===== config.mk =====
export PLATFORM = asap7
export DESIGN_NAME = exc_seq
export DESIGN_NICKNAME = d
export VERILOG_FILES = /design/src/rtl/exc_seq.sv
export SDC_FILE = /design/constraint.sdc
export NUM_CORES = 1
export LEC_CHECK = 0
export ABC_AREA = 1
export BUFFER_PORTS_ARGS = -buffer_cell BUFx2_ASAP7_75t_R
export CAP_MARGIN = 0
export CORE_MARGIN = 1.2
export CORE_UTILIZATION = 35
export CORNER = TC
export DETAILED_ROUTE_END_ITERATION = 10
export SETUP_SLACK_MARGIN = 2.0
export SLEW_MARGIN = 20
export SYNTH_ARGS = -nofsm -noshare
export SYNTH_HDL_FRONTEND = slang
export SYNTH_SLANG_ARGS = --single-unit
export TNS_END_PERCENT = 10

===== constraint.sdc =====
# times in ps, capacitances in fF
create_clock -name clk -period 256 [get_ports clk]
set_input_delay 51.2 -clock clk [delete_from_list [all_inputs] [get_ports clk]]
set_output_delay 51.2 -clock clk [all_outputs]
set_load 0.5 [all_outputs]

===== src/rtl/exc_seq.sv =====
// Exception/interrupt sequencer: saves state, fetches the vector over MIO and loads the PC.
// Optional macro EXC_IRQ_EDGE_EN switches irq lines to rising-edge detection with pending latches.
module exc_seq #(
  parameter int          N_SRC    = 4,
  parameter int          CAUSE_W  = 5,
  parameter logic [31:0] VEC_BASE = 32'h0000_0004,
  parameter int          MAX_WAIT = 255
) (
  input  logic               clk,
  input  logic               reset,
  input  logic [N_SRC-1:0]   irq,
  input  logic               syscall,
  input  logic               eret,
  input  logic               boundary,
  input  logic [31:0]        cp0_status,
  input  logic               MIO_ready,
  input  logic [31:0]        mem_data,
  output logic               int_pending,
  output logic               busy,
  output logic               mem_rd,
  output logic               CPU_MIO,
  output logic [31:0]        vec_addr,
  output logic [CAUSE_W-1:0] cause,
  output logic               wepc,
  output logic               wcau,
  output logic               wsta,
  output logic               exc,
  output logic               inta,
  output logic               pc_load,
  output logic [31:0]        pc_val,
  output logic               vec_err
);

  localparam int SRC_W = (N_SRC > 1) ? $clog2(N_SRC) : 1;

  typedef enum logic [2:0] {IDLE, SAVE, VEC_RD, LOAD_PC, RESTORE} state_t;

  state_t             state;
  logic [N_SRC-1:0]   mask;
  logic [N_SRC-1:0]   req_lines;
  logic [N_SRC-1:0]   active;
  logic               hw_req;
  logic [SRC_W-1:0]   sel_idx;
  logic [SRC_W-1:0]   src;
  logic               is_sys;
  logic [15:0]        wait_cnt;

  assign mask = cp0_status[8 +: N_SRC];

`ifdef EXC_IRQ_EDGE_EN
  logic [N_SRC-1:0] irq_prev;
  logic [N_SRC-1:0] pend;
  logic [N_SRC-1:0] pend_clr;

  always_comb begin
    pend_clr = '0;
    if (state == SAVE && !is_sys) pend_clr[src] = 1'b1;
  end

  // A fresh edge in the same cycle as the clear keeps the latch set.
  always_ff @(posedge clk or posedge reset) begin
    if (reset) begin
      irq_prev <= '0;
      pend     <= '0;
    end else begin
      irq_prev <= irq;
      pend     <= (pend & ~pend_clr) | (irq & ~irq_prev);
    end
  end

  assign req_lines = pend;
`else
  assign req_lines = irq;
`endif

  assign active      = req_lines & mask;
  assign hw_req      = cp0_status[0] & ~cp0_status[1] & (|active);
  assign int_pending = hw_req | syscall;

  always_comb begin
    sel_idx = '0;
    for (int i = N_SRC - 1; i >= 0; i--) begin
      if (active[i]) sel_idx = SRC_W'(i);
    end
  end

  // Outputs are loaded together with the state they belong to.
  always_ff @(posedge clk or posedge reset) begin
    if (reset) begin
      state    <= IDLE;
      src      <= '0;
      is_sys   <= 1'b0;
      wait_cnt <= '0;
      busy     <= 1'b0;
      mem_rd   <= 1'b0;
      CPU_MIO  <= 1'b0;
      vec_addr <= '0;
      cause    <= '0;
      wepc     <= 1'b0;
      wcau     <= 1'b0;
      wsta     <= 1'b0;
      exc      <= 1'b0;
      inta     <= 1'b0;
      pc_load  <= 1'b0;
      pc_val   <= '0;
      vec_err  <= 1'b0;
    end else begin
      wepc    <= 1'b0;
      wcau    <= 1'b0;
      wsta    <= 1'b0;
      exc     <= 1'b0;
      inta    <= 1'b0;
      pc_load <= 1'b0;
      case (state)
        IDLE: begin
          if (boundary && syscall) begin
            state  <= SAVE;
            is_sys <= 1'b1;
            cause  <= CAUSE_W'(8);
            busy   <= 1'b1;
            wepc   <= 1'b1;
            wcau   <= 1'b1;
            wsta   <= 1'b1;
            exc    <= 1'b1;
          end else if (boundary && eret) begin
            state   <= RESTORE;
            cause   <= '0;
            busy    <= 1'b1;
            wsta    <= 1'b1;
            pc_load <= 1'b1;
            pc_val  <= '0;
          end else if (boundary && hw_req) begin
            state  <= SAVE;
            is_sys <= 1'b0;
            src    <= sel_idx;
            cause  <= CAUSE_W'(16) + CAUSE_W'(sel_idx);
            busy   <= 1'b1;
            wepc   <= 1'b1;
            wcau   <= 1'b1;
            wsta   <= 1'b1;
            exc    <= 1'b1;
            inta   <= 1'b1;
          end
        end
        SAVE: begin
          state    <= VEC_RD;
          wait_cnt <= '0;
          mem_rd   <= 1'b1;
          CPU_MIO  <= 1'b1;
          vec_addr <= is_sys ? VEC_BASE : VEC_BASE + ((32'(src) + 32'd1) << 2);
        end
        VEC_RD: begin
          if (MIO_ready || wait_cnt == 16'(MAX_WAIT - 1)) begin
            state    <= LOAD_PC;
            mem_rd   <= 1'b0;
            CPU_MIO  <= 1'b0;
            vec_addr <= '0;
            pc_load  <= 1'b1;
            if (MIO_ready) begin
              pc_val <= mem_data;
            end else begin
              pc_val  <= VEC_BASE;
              vec_err <= 1'b1;
            end
          end else begin
            wait_cnt <= wait_cnt + 16'd1;
          end
        end
        LOAD_PC, RESTORE: begin
          state <= IDLE;
          busy  <= 1'b0;
        end
        default: begin
          state <= IDLE;
          busy  <= 1'b0;
        end
      endcase
    end
  end

endmodule


==> summary.txt, run 1 <==
Route
  – DRC viols: 0
  – DR iter-0 viols: 66
  – Wl on M2: 463 µm
  – Routed wire per std cell: 1.67 µm
  – DR pass1 iterations: 3
  – Final wirelength: 1230 µm
  – Antenna Violating Nets Remaining: 0
  – Vias: 4216
  – WL M4: 136 µm
  – Via density: 5.69
  – M3 wire length: 568 µm

Timing
  – Final setup viols: 13
  – Final worst slack: -1.78 ps
  – Slew headroom: 0.654
  – Hold Vio Cnt, Final: 0
  – Min Hold Slack: 7.52 ps
  – RSZ-0062 raised after global routing: true
  – Slew @ Worst Pin: 111 ps
  – Final Skew: 3.95 ps
  – Post-layout min period: 258 ps
  – Slew Limit Fails: 0
  – Peak Freq: 3.88 GHz
  – Final period utilization: 1.01

Synthesis
  – Syn Inst Count: 437
  – Main combinational cell family by area after synthesis: simple AND/OR/NAND/NOR gates
  – Xor-xnor portion of the synthesized cell area: 0.0138
  – Sequential area share after synthesis: 0.437
  – Synth warnings: 1
  – Fraction of synthesis flops using an asynchronous set or reset pin: 1.00
  – Post-synthesis adder-cell area fraction: 0
  – Syn_area_per_cell: 0.135 µm²
  – Distinct cells, synth: 35
  – Top_reg_cell synth: DFFASRHQNx1
  – Simple-gate share of the synthesized area: 0.229
  – Compound-Gate Fraction of Synth Area: 0.183
  – Yosys reg bits: 68
  – Cell Area, Synth: 59.0 µm²

Final layout
  – Layout area overhead: 29.0%
  – Nets@finish: 716
  – Fin util: 0.465
  – Commonest non-fill, non-tap cell in the layout: BUFx2
  – Share of post-route cells with drive strength above 1: 0.369
  – Antenna diodes: 0
  – Leading cell types in the layout, fill and taps excluded: BUFx2, INVx1, DFFASRHQNx1, TIEHIx1, AND3x1

Clock tree
  – CTS H-tree lvls: 3
  – Post-CTS Hold Fix Bufs: 0
  – CTS Buf Count: 9
  – Latest clock arrival within the worst-skew pair: 63 ps
  – CTS tree: done
  – Clk buf depth: 2
  – Clock Sinks: 68
  – Root Driver: BUFx4
  – Clock transition at path regs: 22 ps

Power
  – Power share of the clock group: 0.174
  – Cell internal pwr: 0.843 mW
  – Seq pwr share: 0.333
  – Switching share of power: 0.379
  – P_sw: 0.515 mW
  – Combinational power share: 0.494
  – PwrDens: 17800 nW/µm²
  – Worst IR Drop VDD: 5.18 mV
  – Static Leakage: 58.3 nW

Place
  – Number of port buffers: 97
  – GP Congestion: 0.533
  – Pre-CTS setup slack: -10.5 ps
  – Post-DP HPWL: 968 µm

Critical path
  – Crit path max fanout: 12
  – Crit path DAT: 304 ps
  – Setup CP Type: reg2reg
  – CP Capture Type: flip-flop
  – Req. time, crit path: 302 ps
  – Setup crit start kind: flip-flop
  – Flop2flop setup slack: -2 ps

Die
  – Top Ports: 154
  – Die Area: 237 µm²
  – Core region area: 164 µm²
  – Std cell rows: 47
  – Die X-Extent: 15.4 µm
  – Initial core utilization: 0.360
  – Die height: 15.4 µm

Global route
  – Gr ovfl total: 0
  – Total GRT Usage: 0.0657
  – Largest net degree at the start of global routing: 35
  – First-pass GRT wire length: 1960 µm
  – Vias in the first global route: 4123

Outcome
  – Failing checks: setup timing
  – Status: finished with violations

Job
  – Max-Cap Viols: 0

Hold path
  – HP Class: in2async
-- logic make-up (layout without fill, tap and decap cells) --
logic type,Yosys count,in the layout
xor+xnor,5,5
other cells,2,98
flops,68,68
buf+inv,134,248
compound gates,97,97
simple gates,131,131
-- timing repair --
action,4_1_cts,5_1_grt
cloned,0,1
endpoints found under the hold margin,0,0
pin swaps,1,9
setup endpoints to repair,45,50
setup buffers,2,3
gates resized for setup,1,5
-- state kept, by name, summed over array words and instances, names as in the netlist --
signal    flops
vec_err       1
cause         4
pc_val       32
inta          1
is_sys        1
CPU_MIO       1
wait_cnt     16
pc_load       1
wsta          1
vec_addr      3
src           2
busy          1
exc           1
state         3
-- power groups by stage --
stage	Sequential, mW	Clock, mW	Combinational [mW]
after floorplan	0.459	0	0.470
after global placement	0.460	0	0.652
after detailed placement	0.461	0	0.658
after CTS	0.453	0.240	0.665
after global routing	0.458	0.252	0.712
final	0.452	0.236	0.670
-- final cells by class --
| class | instances | area [µm²] |
|---|---|---|
| Fill cell | 884 | 87.7 |
| Sequential cell | 68 | 25.8 |
| Multi-Input combinational cell | 233 | 25.1 |
| Timing Repair Buffer | 146 | 12.4 |
| Tie cell | 98 | 4.29 |
| Inverter | 86 | 3.92 |
| Tap cell | 94 | 2.74 |
| Clock buffer | 14 | 1.68 |
| Clock inverter | 2 | 0.160 |
-- metrics by stage --
stage,setup TNS (ps),cell area (µm²),instances,total power [mW]
detailed placement,-274,73.4,719,1.12
finish,-14.2,76.1,741,1.36
global route,-272,76.1,741,1.42
global placement,-204,73.4,719,1.11
CTS,-26.8,75.5,737,1.36
floorplan,-155,63.2,533,0.929
-- critical path, stage by stage (launching register included) --
cell and delay [ps]:
DFFASRHQNx1 70, NOR2x2 21, AND2x2 25, NAND2x1 13
OAI21x1 19, AOI21x1 25, BUFx6f 24, BUFx12f 18
AO21x2 22
-- synth_stat cells (2+ instances only) --
| library cell | n | area share |
|---|---|---|
| XOR2x2 | 2 | 0.0054 |
| OAI22x1 | 3 | 0.0074 |
| OA21x2 | 3 | 0.0052 |
| XNOR2x2 | 2 | 0.0054 |
| OAI21x1 | 35 | 0.069 |
| AOI22x1 | 2 | 0.0049 |
| AO21x1 | 9 | 0.013 |
| NOR2x2 | 11 | 0.027 |
| AOI21x1 | 14 | 0.028 |
| OR3x1 | 3 | 0.0044 |
| OR2x2 | 2 | 0.0030 |
| NAND2x2 | 15 | 0.037 |
| NAND2x1 | 32 | 0.047 |
| AND3x1 | 37 | 0.055 |
| AND2x2 | 7 | 0.010 |
| INVx1 | 81 | 0.060 |
| DFFASRHQNx1 | 68 | 0.44 |
| INVx2 | 3 | 0.0030 |
| AO21x2 | 29 | 0.050 |
| BUFx2 | 40 | 0.049 |
| NAND3x1 | 7 | 0.019 |
| NOR2x1 | 15 | 0.022 |
| BUFx6f | 5 | 0.012 |
-- path summary, 6_finish.rpt --
| check | startpoint | end | cells past startpoint |
|---|---|---|---|
| worst max-delay path | wait_cnt[4]$_DFFE_PP0P_ | pc_val[4]$_DFFE_PP0P_ | 8 |
| worst min-delay path | reset | pc_val[27]$_DFFE_PP0P_ | 2 |
| worst max register to register | wait_cnt[4]$_DFFE_PP0P_ | pc_val[4]$_DFFE_PP0P_ | 8 |
| worst min register to register | vec_addr[2]$_DFFE_PP0P_ | vec_addr[2]$_DFFE_PP0P_ | 1 |
| max in group asynchronous | reset | state[2]$_DFFE_PP0P_ | 3 |
| min in group clk | eret | is_sys$_DFFE_PP0P_ | 3 |
-- routing by layer --
layer / part of all wire / GRT usage
M2: 0.38 / 0.142
M4: 0.11 / 0.0254
M3: 0.46 / 0.126
M6: 0 / 0
M5: 0.053 / 0.0287
M7: 0 / 0
No activity file was read; power rests on OpenSTA's default activity.
==> run 2, diff against run 1 <==
--- a/config.mk
+++ b/config.mk
@@ -8,7 +8,7 @@
 export ABC_AREA = 1
 export BUFFER_PORTS_ARGS = -buffer_cell BUFx2_ASAP7_75t_R
 export CAP_MARGIN = 0
-export CORE_MARGIN = 1.2
+export CORE_MARGIN = 2
 export CORE_UTILIZATION = 35
 export CORNER = TC
 export DETAILED_ROUTE_END_ITERATION = 10
==> summary.txt, run 2 (same netlist as run 1, synthesis figures left out) <==
Clock tree
  – Clock Sinks: 68
  – Clk buf depth: 2
  – CTS tree: done
  – Clock transition at path regs: 23 ps
  – CTS H-tree lvls: 3
  – Latest clock arrival within the worst-skew pair: 63 ps
  – CTS Buf Count: 9
  – Root Driver: BUFx4

Final layout
  – Top reg by flops: pc_val
  – Layout area overhead: 30.7%
  – Commonest non-fill, non-tap cell in the layout: BUFx2
  – Leading cell types in the layout, fill and taps excluded: BUFx2, INVx1, DFFASRHQNx1, TIEHIx1, BUFx3
  – Nets@finish: 726
  – Fin util: 0.471
  – Number of fill cells: 886
  – Final instance area: 77.1 µm²
  – Largest registers: pc_val x32, wait_cnt x16, cause x4
  – Antenna diodes: 0
  – Share of post-route cells with drive strength above 1: 0.390
  – Max FFs per register: 32

Timing
  – Final Skew: 4.38 ps
  – Final worst slack: -4.80 ps
  – Final setup viols: 9
  – Final period utilization: 1.02
  – Slew Limit Fails: 0
  – Post-layout min period: 261 ps
  – Slew @ Worst Pin: 109 ps
  – Setup TNS Final: -14.7 ps
  – RSZ-0062 raised after global routing: true
  – Slew headroom: 0.659
  – Peak Freq: 3.83 GHz
  – Hold Vio Cnt, Final: 0

Global route
  – Gr ovfl total: 0
  – Vias in the first global route: 4062
  – Largest net degree at the start of global routing: 49
  – First-pass GRT wire length: 2130 µm
  – Total GRT Usage: 0.0580

Critical path
  – Reg2Reg Depth: 8
  – Flop2flop setup slack: -5 ps
  – FF-to-FF Start: wait_cnt[9]$_DFFE_PP0P_
  – Crit path DAT: 306 ps
  – Req. time, crit path: 301 ps
  – RR Endpoint: wait_cnt[7]$_DFFE_PP0P_
  – Setup crit start kind: flip-flop
  – Setup CP Type: reg2reg
  – Crit path max fanout: 14
  – CP Capture Type: flip-flop

Outcome
  – Status: finished with violations
  – Failing checks: setup timing

Route
  – DRC viols: 0
  – DR iter-0 viols: 44
  – Via density: 5.70
  – Final wirelength: 1350 µm
  – DR pass1 iterations: 5
  – Antenna Violating Nets Remaining: 0
  – Routed wire per std cell: 1.80 µm
  – Vias: 4284

Place
  – Number of port buffers: 97
  – Pre-CTS setup slack: -4.32 ps
  – Post-Place Cell Area: 73.0 µm²
  – GP Congestion: 0.545
  – Post-DP HPWL: 1050 µm

Job
  – Max-Cap Viols: 0

Die
  – Initial core utilization: 0.360
  – Core region area: 164 µm²
  – Die height: 17.0 µm
  – Std cell rows: 47
  – Top Ports: 154
  – Die X-Extent: 17.0 µm
  – Die Area: 288 µm²

Power
  – Worst IR Drop VDD: 4.90 mV
  – Static Leakage: 60.0 nW
  – PwrDens: 17700 nW/µm²

Hold path
  – HP Class: in2async
==> run 2: how the worst max path moves through the flow <==
stage / startpoint / to / slack, ps / cells past startpoint
global placement: wait_cnt[9]$_DFFE_PP0P_ / wait_cnt[12]$_DFFE_PP0P_ / -3 / 6
CTS: wait_cnt[2]$_DFFE_PP0P_ / wait_cnt[10]$_DFFE_PP0P_ / -6 / 10
global route: wait_cnt[2]$_DFFE_PP0P_ / wait_cnt[10]$_DFFE_PP0P_ / -15 / 10
detailed placement: wait_cnt[9]$_DFFE_PP0P_ / wait_cnt[12]$_DFFE_PP0P_ / -4 / 6
finish: wait_cnt[9]$_DFFE_PP0P_ / wait_cnt[7]$_DFFE_PP0P_ / -5 / 8
floorplan: wait_cnt[1]$_DFFE_PP0P_ / wait_cnt[12]$_DFFE_PP0P_ / -8 / 6
==> run 2: critical path: stages, from the launching register on <==
cell and delay [ps]:
DFFASRHQNx1 73, BUFx6f 26, AND2x2 20, NAND2x1 11, NOR2x1 13, AOI21x1 16, NOR2x2 41, OAI21x1 24
NAND2x2 16
==> run 2: layout make-up <==
class | count | area [µm²] | area share
Clock inverter | 2 | 0.175 | 0.00227
Timing Repair Buffer | 156 | 13.2 | 0.171
Clock buffer | 14 | 1.65 | 0.0214
Multi-Input combinational cell | 233 | 25.4 | 0.329
Inverter | 86 | 3.94 | 0.0510
Sequential cell | 68 | 25.8 | 0.334
Tap cell | 94 | 2.74 | 0.0355
Tie cell | 98 | 4.29 | 0.0556
==> run 2: metrics by stage <==
step | power [mW] | instances | hold slack [ps]
2_1_floorplan | 0.929 | 533 | 54.8
3_3_place_gp | 1.11 | 718 | 57.0
3_5_place_dp | 1.11 | 718 | 57.2
4_1_cts | 1.37 | 750 | 8.44
5_1_grt | 1.43 | 751 | 6.89
6_report | 1.36 | 751 | 10.5
==> run 2: per-layer routing <==
layer	vias up	track usage	wire, µm
M1	1665	-	-
M2	2307	0.130	529
M3	232	0.107	599
M4	78	0.0222	135
M5	2	0.0265	85
M6	0	0	0
M7	-	0	0
==> run 2: what timing repair did <==
item / 4_1_cts / 5_1_grt
hold buffers: 1 / 0
gates cloned: 4 / 0
resized for setup: 11 / 9
pin swaps: 10 / 14
setup buffers: 11 / 1
endpoints found under the setup margin: 35 / 58
hold endpoints to repair: 10 / 0
==> run 2: where the power goes <==
| part | total, mW | switching (mW) | leakage [nW] | internal [mW] |
|---|---|---|---|---|
| sequential | 0.452 | 0.0470 | 10.8 | 0.405 |
| clock | 0.233 | 0.113 | 2.27 | 0.120 |
| combinational | 0.679 | 0.361 | 47.0 | 0.318 |
| total | 1.36 | 0.521 | 60.0 | 0.843 |
==> run 3, diff against run 2 <==
==> constraint.sdc (replaced) <==
# times in ps, capacitances in fF
create_clock -name clk -period 256 [get_ports clk]
set_input_delay 64 -clock clk [delete_from_list [all_inputs] [get_ports clk]]
set_output_delay 64 -clock clk [all_outputs]
set_load 0.5 [all_outputs]
==> summary.txt, run 3 (same netlist as run 1, synthesis figures left out) <==
Timing
  – Peak Freq: 3.91 GHz
  – Slew @ Worst Pin: 105 ps
  – Final period utilization: 0.998
  – Final setup viols: 0
  – Hold Vio Cnt, Final: 0
  – Final Skew: 4.06 ps
  – Setup TNS Final: 0 ps
  – Post-layout min period: 255 ps
  – Min Hold Slack: 21.9 ps
  – Final worst slack: 0.535 ps
  – RSZ-0062 raised after global routing: true
  – Slew Limit Fails: 0
  – Slew headroom: 0.671

Outcome
  – Status: finished clean

Die
  – Die Area: 288 µm²
  – Die X-Extent: 17.0 µm
  – Std cell rows: 47
  – Die height: 17.0 µm
  – Top Ports: 154
  – Core region area: 164 µm²
  – Initial core utilization: 0.360

Final layout
  – Largest registers: pc_val x32, wait_cnt x16, cause x4
  – Antenna diodes: 0
  – Layout area overhead: 30.6%
  – Number of fill cells: 895
  – Max FFs per register: 32
  – Nets@finish: 726
  – Multi-input logic area: 25.6 µm²
  – Top reg by flops: pc_val
  – Fin util: 0.470
  – Final instance area: 77.0 µm²
  – FF+latch area: 25.8 µm²
  – Share of post-route cells with drive strength above 1: 0.388
  – Commonest non-fill, non-tap cell in the layout: BUFx2
  – Leading cell types in the layout, fill and taps excluded: BUFx2, INVx1, DFFASRHQNx1, TIEHIx1, BUFx3

Clock tree
  – Clock transition at path regs: 20 ps
  – Clock Sinks: 68
  – Latest clock arrival within the worst-skew pair: 62 ps
  – Root Driver: BUFx4
  – CTS Buf Count: 9
  – CTS tree: done
  – Clk buf depth: 2
  – CTS H-tree lvls: 3
  – Post-CTS Hold Fix Bufs: 0

Global route
  – Vias in the first global route: 4049
  – Total GRT Usage: 0.0567
  – First-pass GRT wire length: 2110 µm
  – Largest net degree at the start of global routing: 27
  – Gr ovfl total: 0

Route
  – WL M4: 134 µm
  – Final wirelength: 1340 µm
  – DR iter-0 viols: 77
  – Wl on M2: 526 µm
  – M3 wire length: 594 µm
  – Vias: 4281
  – DR pass1 iterations: 4
  – DRC viols: 0
  – Antenna Violating Nets Remaining: 0
  – Routed wire per std cell: 1.78 µm
  – Via density: 5.72

Power
  – Worst IR Drop VDD: 5.06 mV
  – P_sw: 0.517 mW
  – Cell internal pwr: 0.829 mW
  – Power share of the clock group: 0.158
  – Switching share of power: 0.384
  – Seq pwr share: 0.336
  – PwrDens: 17500 nW/µm²
  – Static Leakage: 59.8 nW
  – Combinational power share: 0.507

Place
  – Pre-CTS setup slack: -3.07 ps
  – GP Congestion: 0.541
  – Post-DP HPWL: 1080 µm
  – Post-Place Cell Area: 73.4 µm²
  – Number of port buffers: 97

Critical path
  – CP Capture Type: flip-flop
  – Setup CP Type: reg2reg
  – Req. time, crit path: 300 ps
  – Crit path DAT: 299 ps
  – Crit path max fanout: 6
  – Setup crit start kind: flip-flop

Hold path
  – HP Class: in2async

Job
  – Max-Cap Viols: 0
run 3: cell type report:
type / instances / share of cell area
tap: 94 / 0.0356
clock buffer: 13 / 0.0197
sequential: 68 / 0.335
clock inverter: 1 / 0.00114
tie: 98 / 0.0556
timing repair buffer: 155 / 0.171
inverter: 86 / 0.0509
multi-input combinational: 234 / 0.332
run 3: repair_timing:
action	in CTS	in global routing
setup endpoints to repair	35	55
resized for setup	9	10
pin swaps	11	17
gates cloned	3	1
setup buffers	7	3
run 3: final timing paths:
kind,startpoint,to,cells past startpoint,slack [ps]
worst max-delay path,wait_cnt[2]$_DFFE_PP0P_,pc_val[29]$_DFFE_PP0P_,9,0.5
worst min-delay path,reset,pc_val[31]$_DFFE_PP0P_,2,22
worst max register to register,wait_cnt[2]$_DFFE_PP0P_,pc_val[29]$_DFFE_PP0P_,9,0.5
worst min register to register,vec_addr[2]$_DFFE_PP0P_,vec_addr[2]$_DFFE_PP0P_,1,56
max in group asynchronous,reset,inta$_DFF_PP0_,3,156
min in group clk,eret,is_sys$_DFFE_PP0P_,3,27
run 3: per-layer routing:
metal,track usage,part of all wire,up-vias
M5,0.0221,0.060,0
M4,0.0224,0.10,67
M2,0.127,0.39,2291
M1,-,-,1664
M6,0,0,0
M7,0,0,-
M3,0.106,0.44,259
run 3: stage by stage:
stage / power (mW) / instances
after global routing: 1.41 / 749
after floorplan: 0.929 / 533
final: 1.35 / 749
after global placement: 1.11 / 721
after CTS: 1.35 / 745
after detailed placement: 1.12 / 721
run 3: worst max-delay path, cell delays in order (launching register included):
cell and delay (ps):
DFFASRHQNx1 71, NOR2x2 21, INVx3 10, NOR2x1 10
NAND2x1 15, OAI21x1 21, AOI21x1 20, BUFx6f 25
BUFx6f 20, AO21x2 21
run 3: power groups by stage:
stage	Clock, mW	Combinational [mW]	Sequential, mW
3_3_place_gp	0	0.649	0.460
4_1_cts	0.217	0.679	0.452
6_report	0.212	0.682	0.452
5_1_grt	0.229	0.724	0.457
3_5_place_dp	0	0.655	0.461
2_1_floorplan	0	0.470	0.459
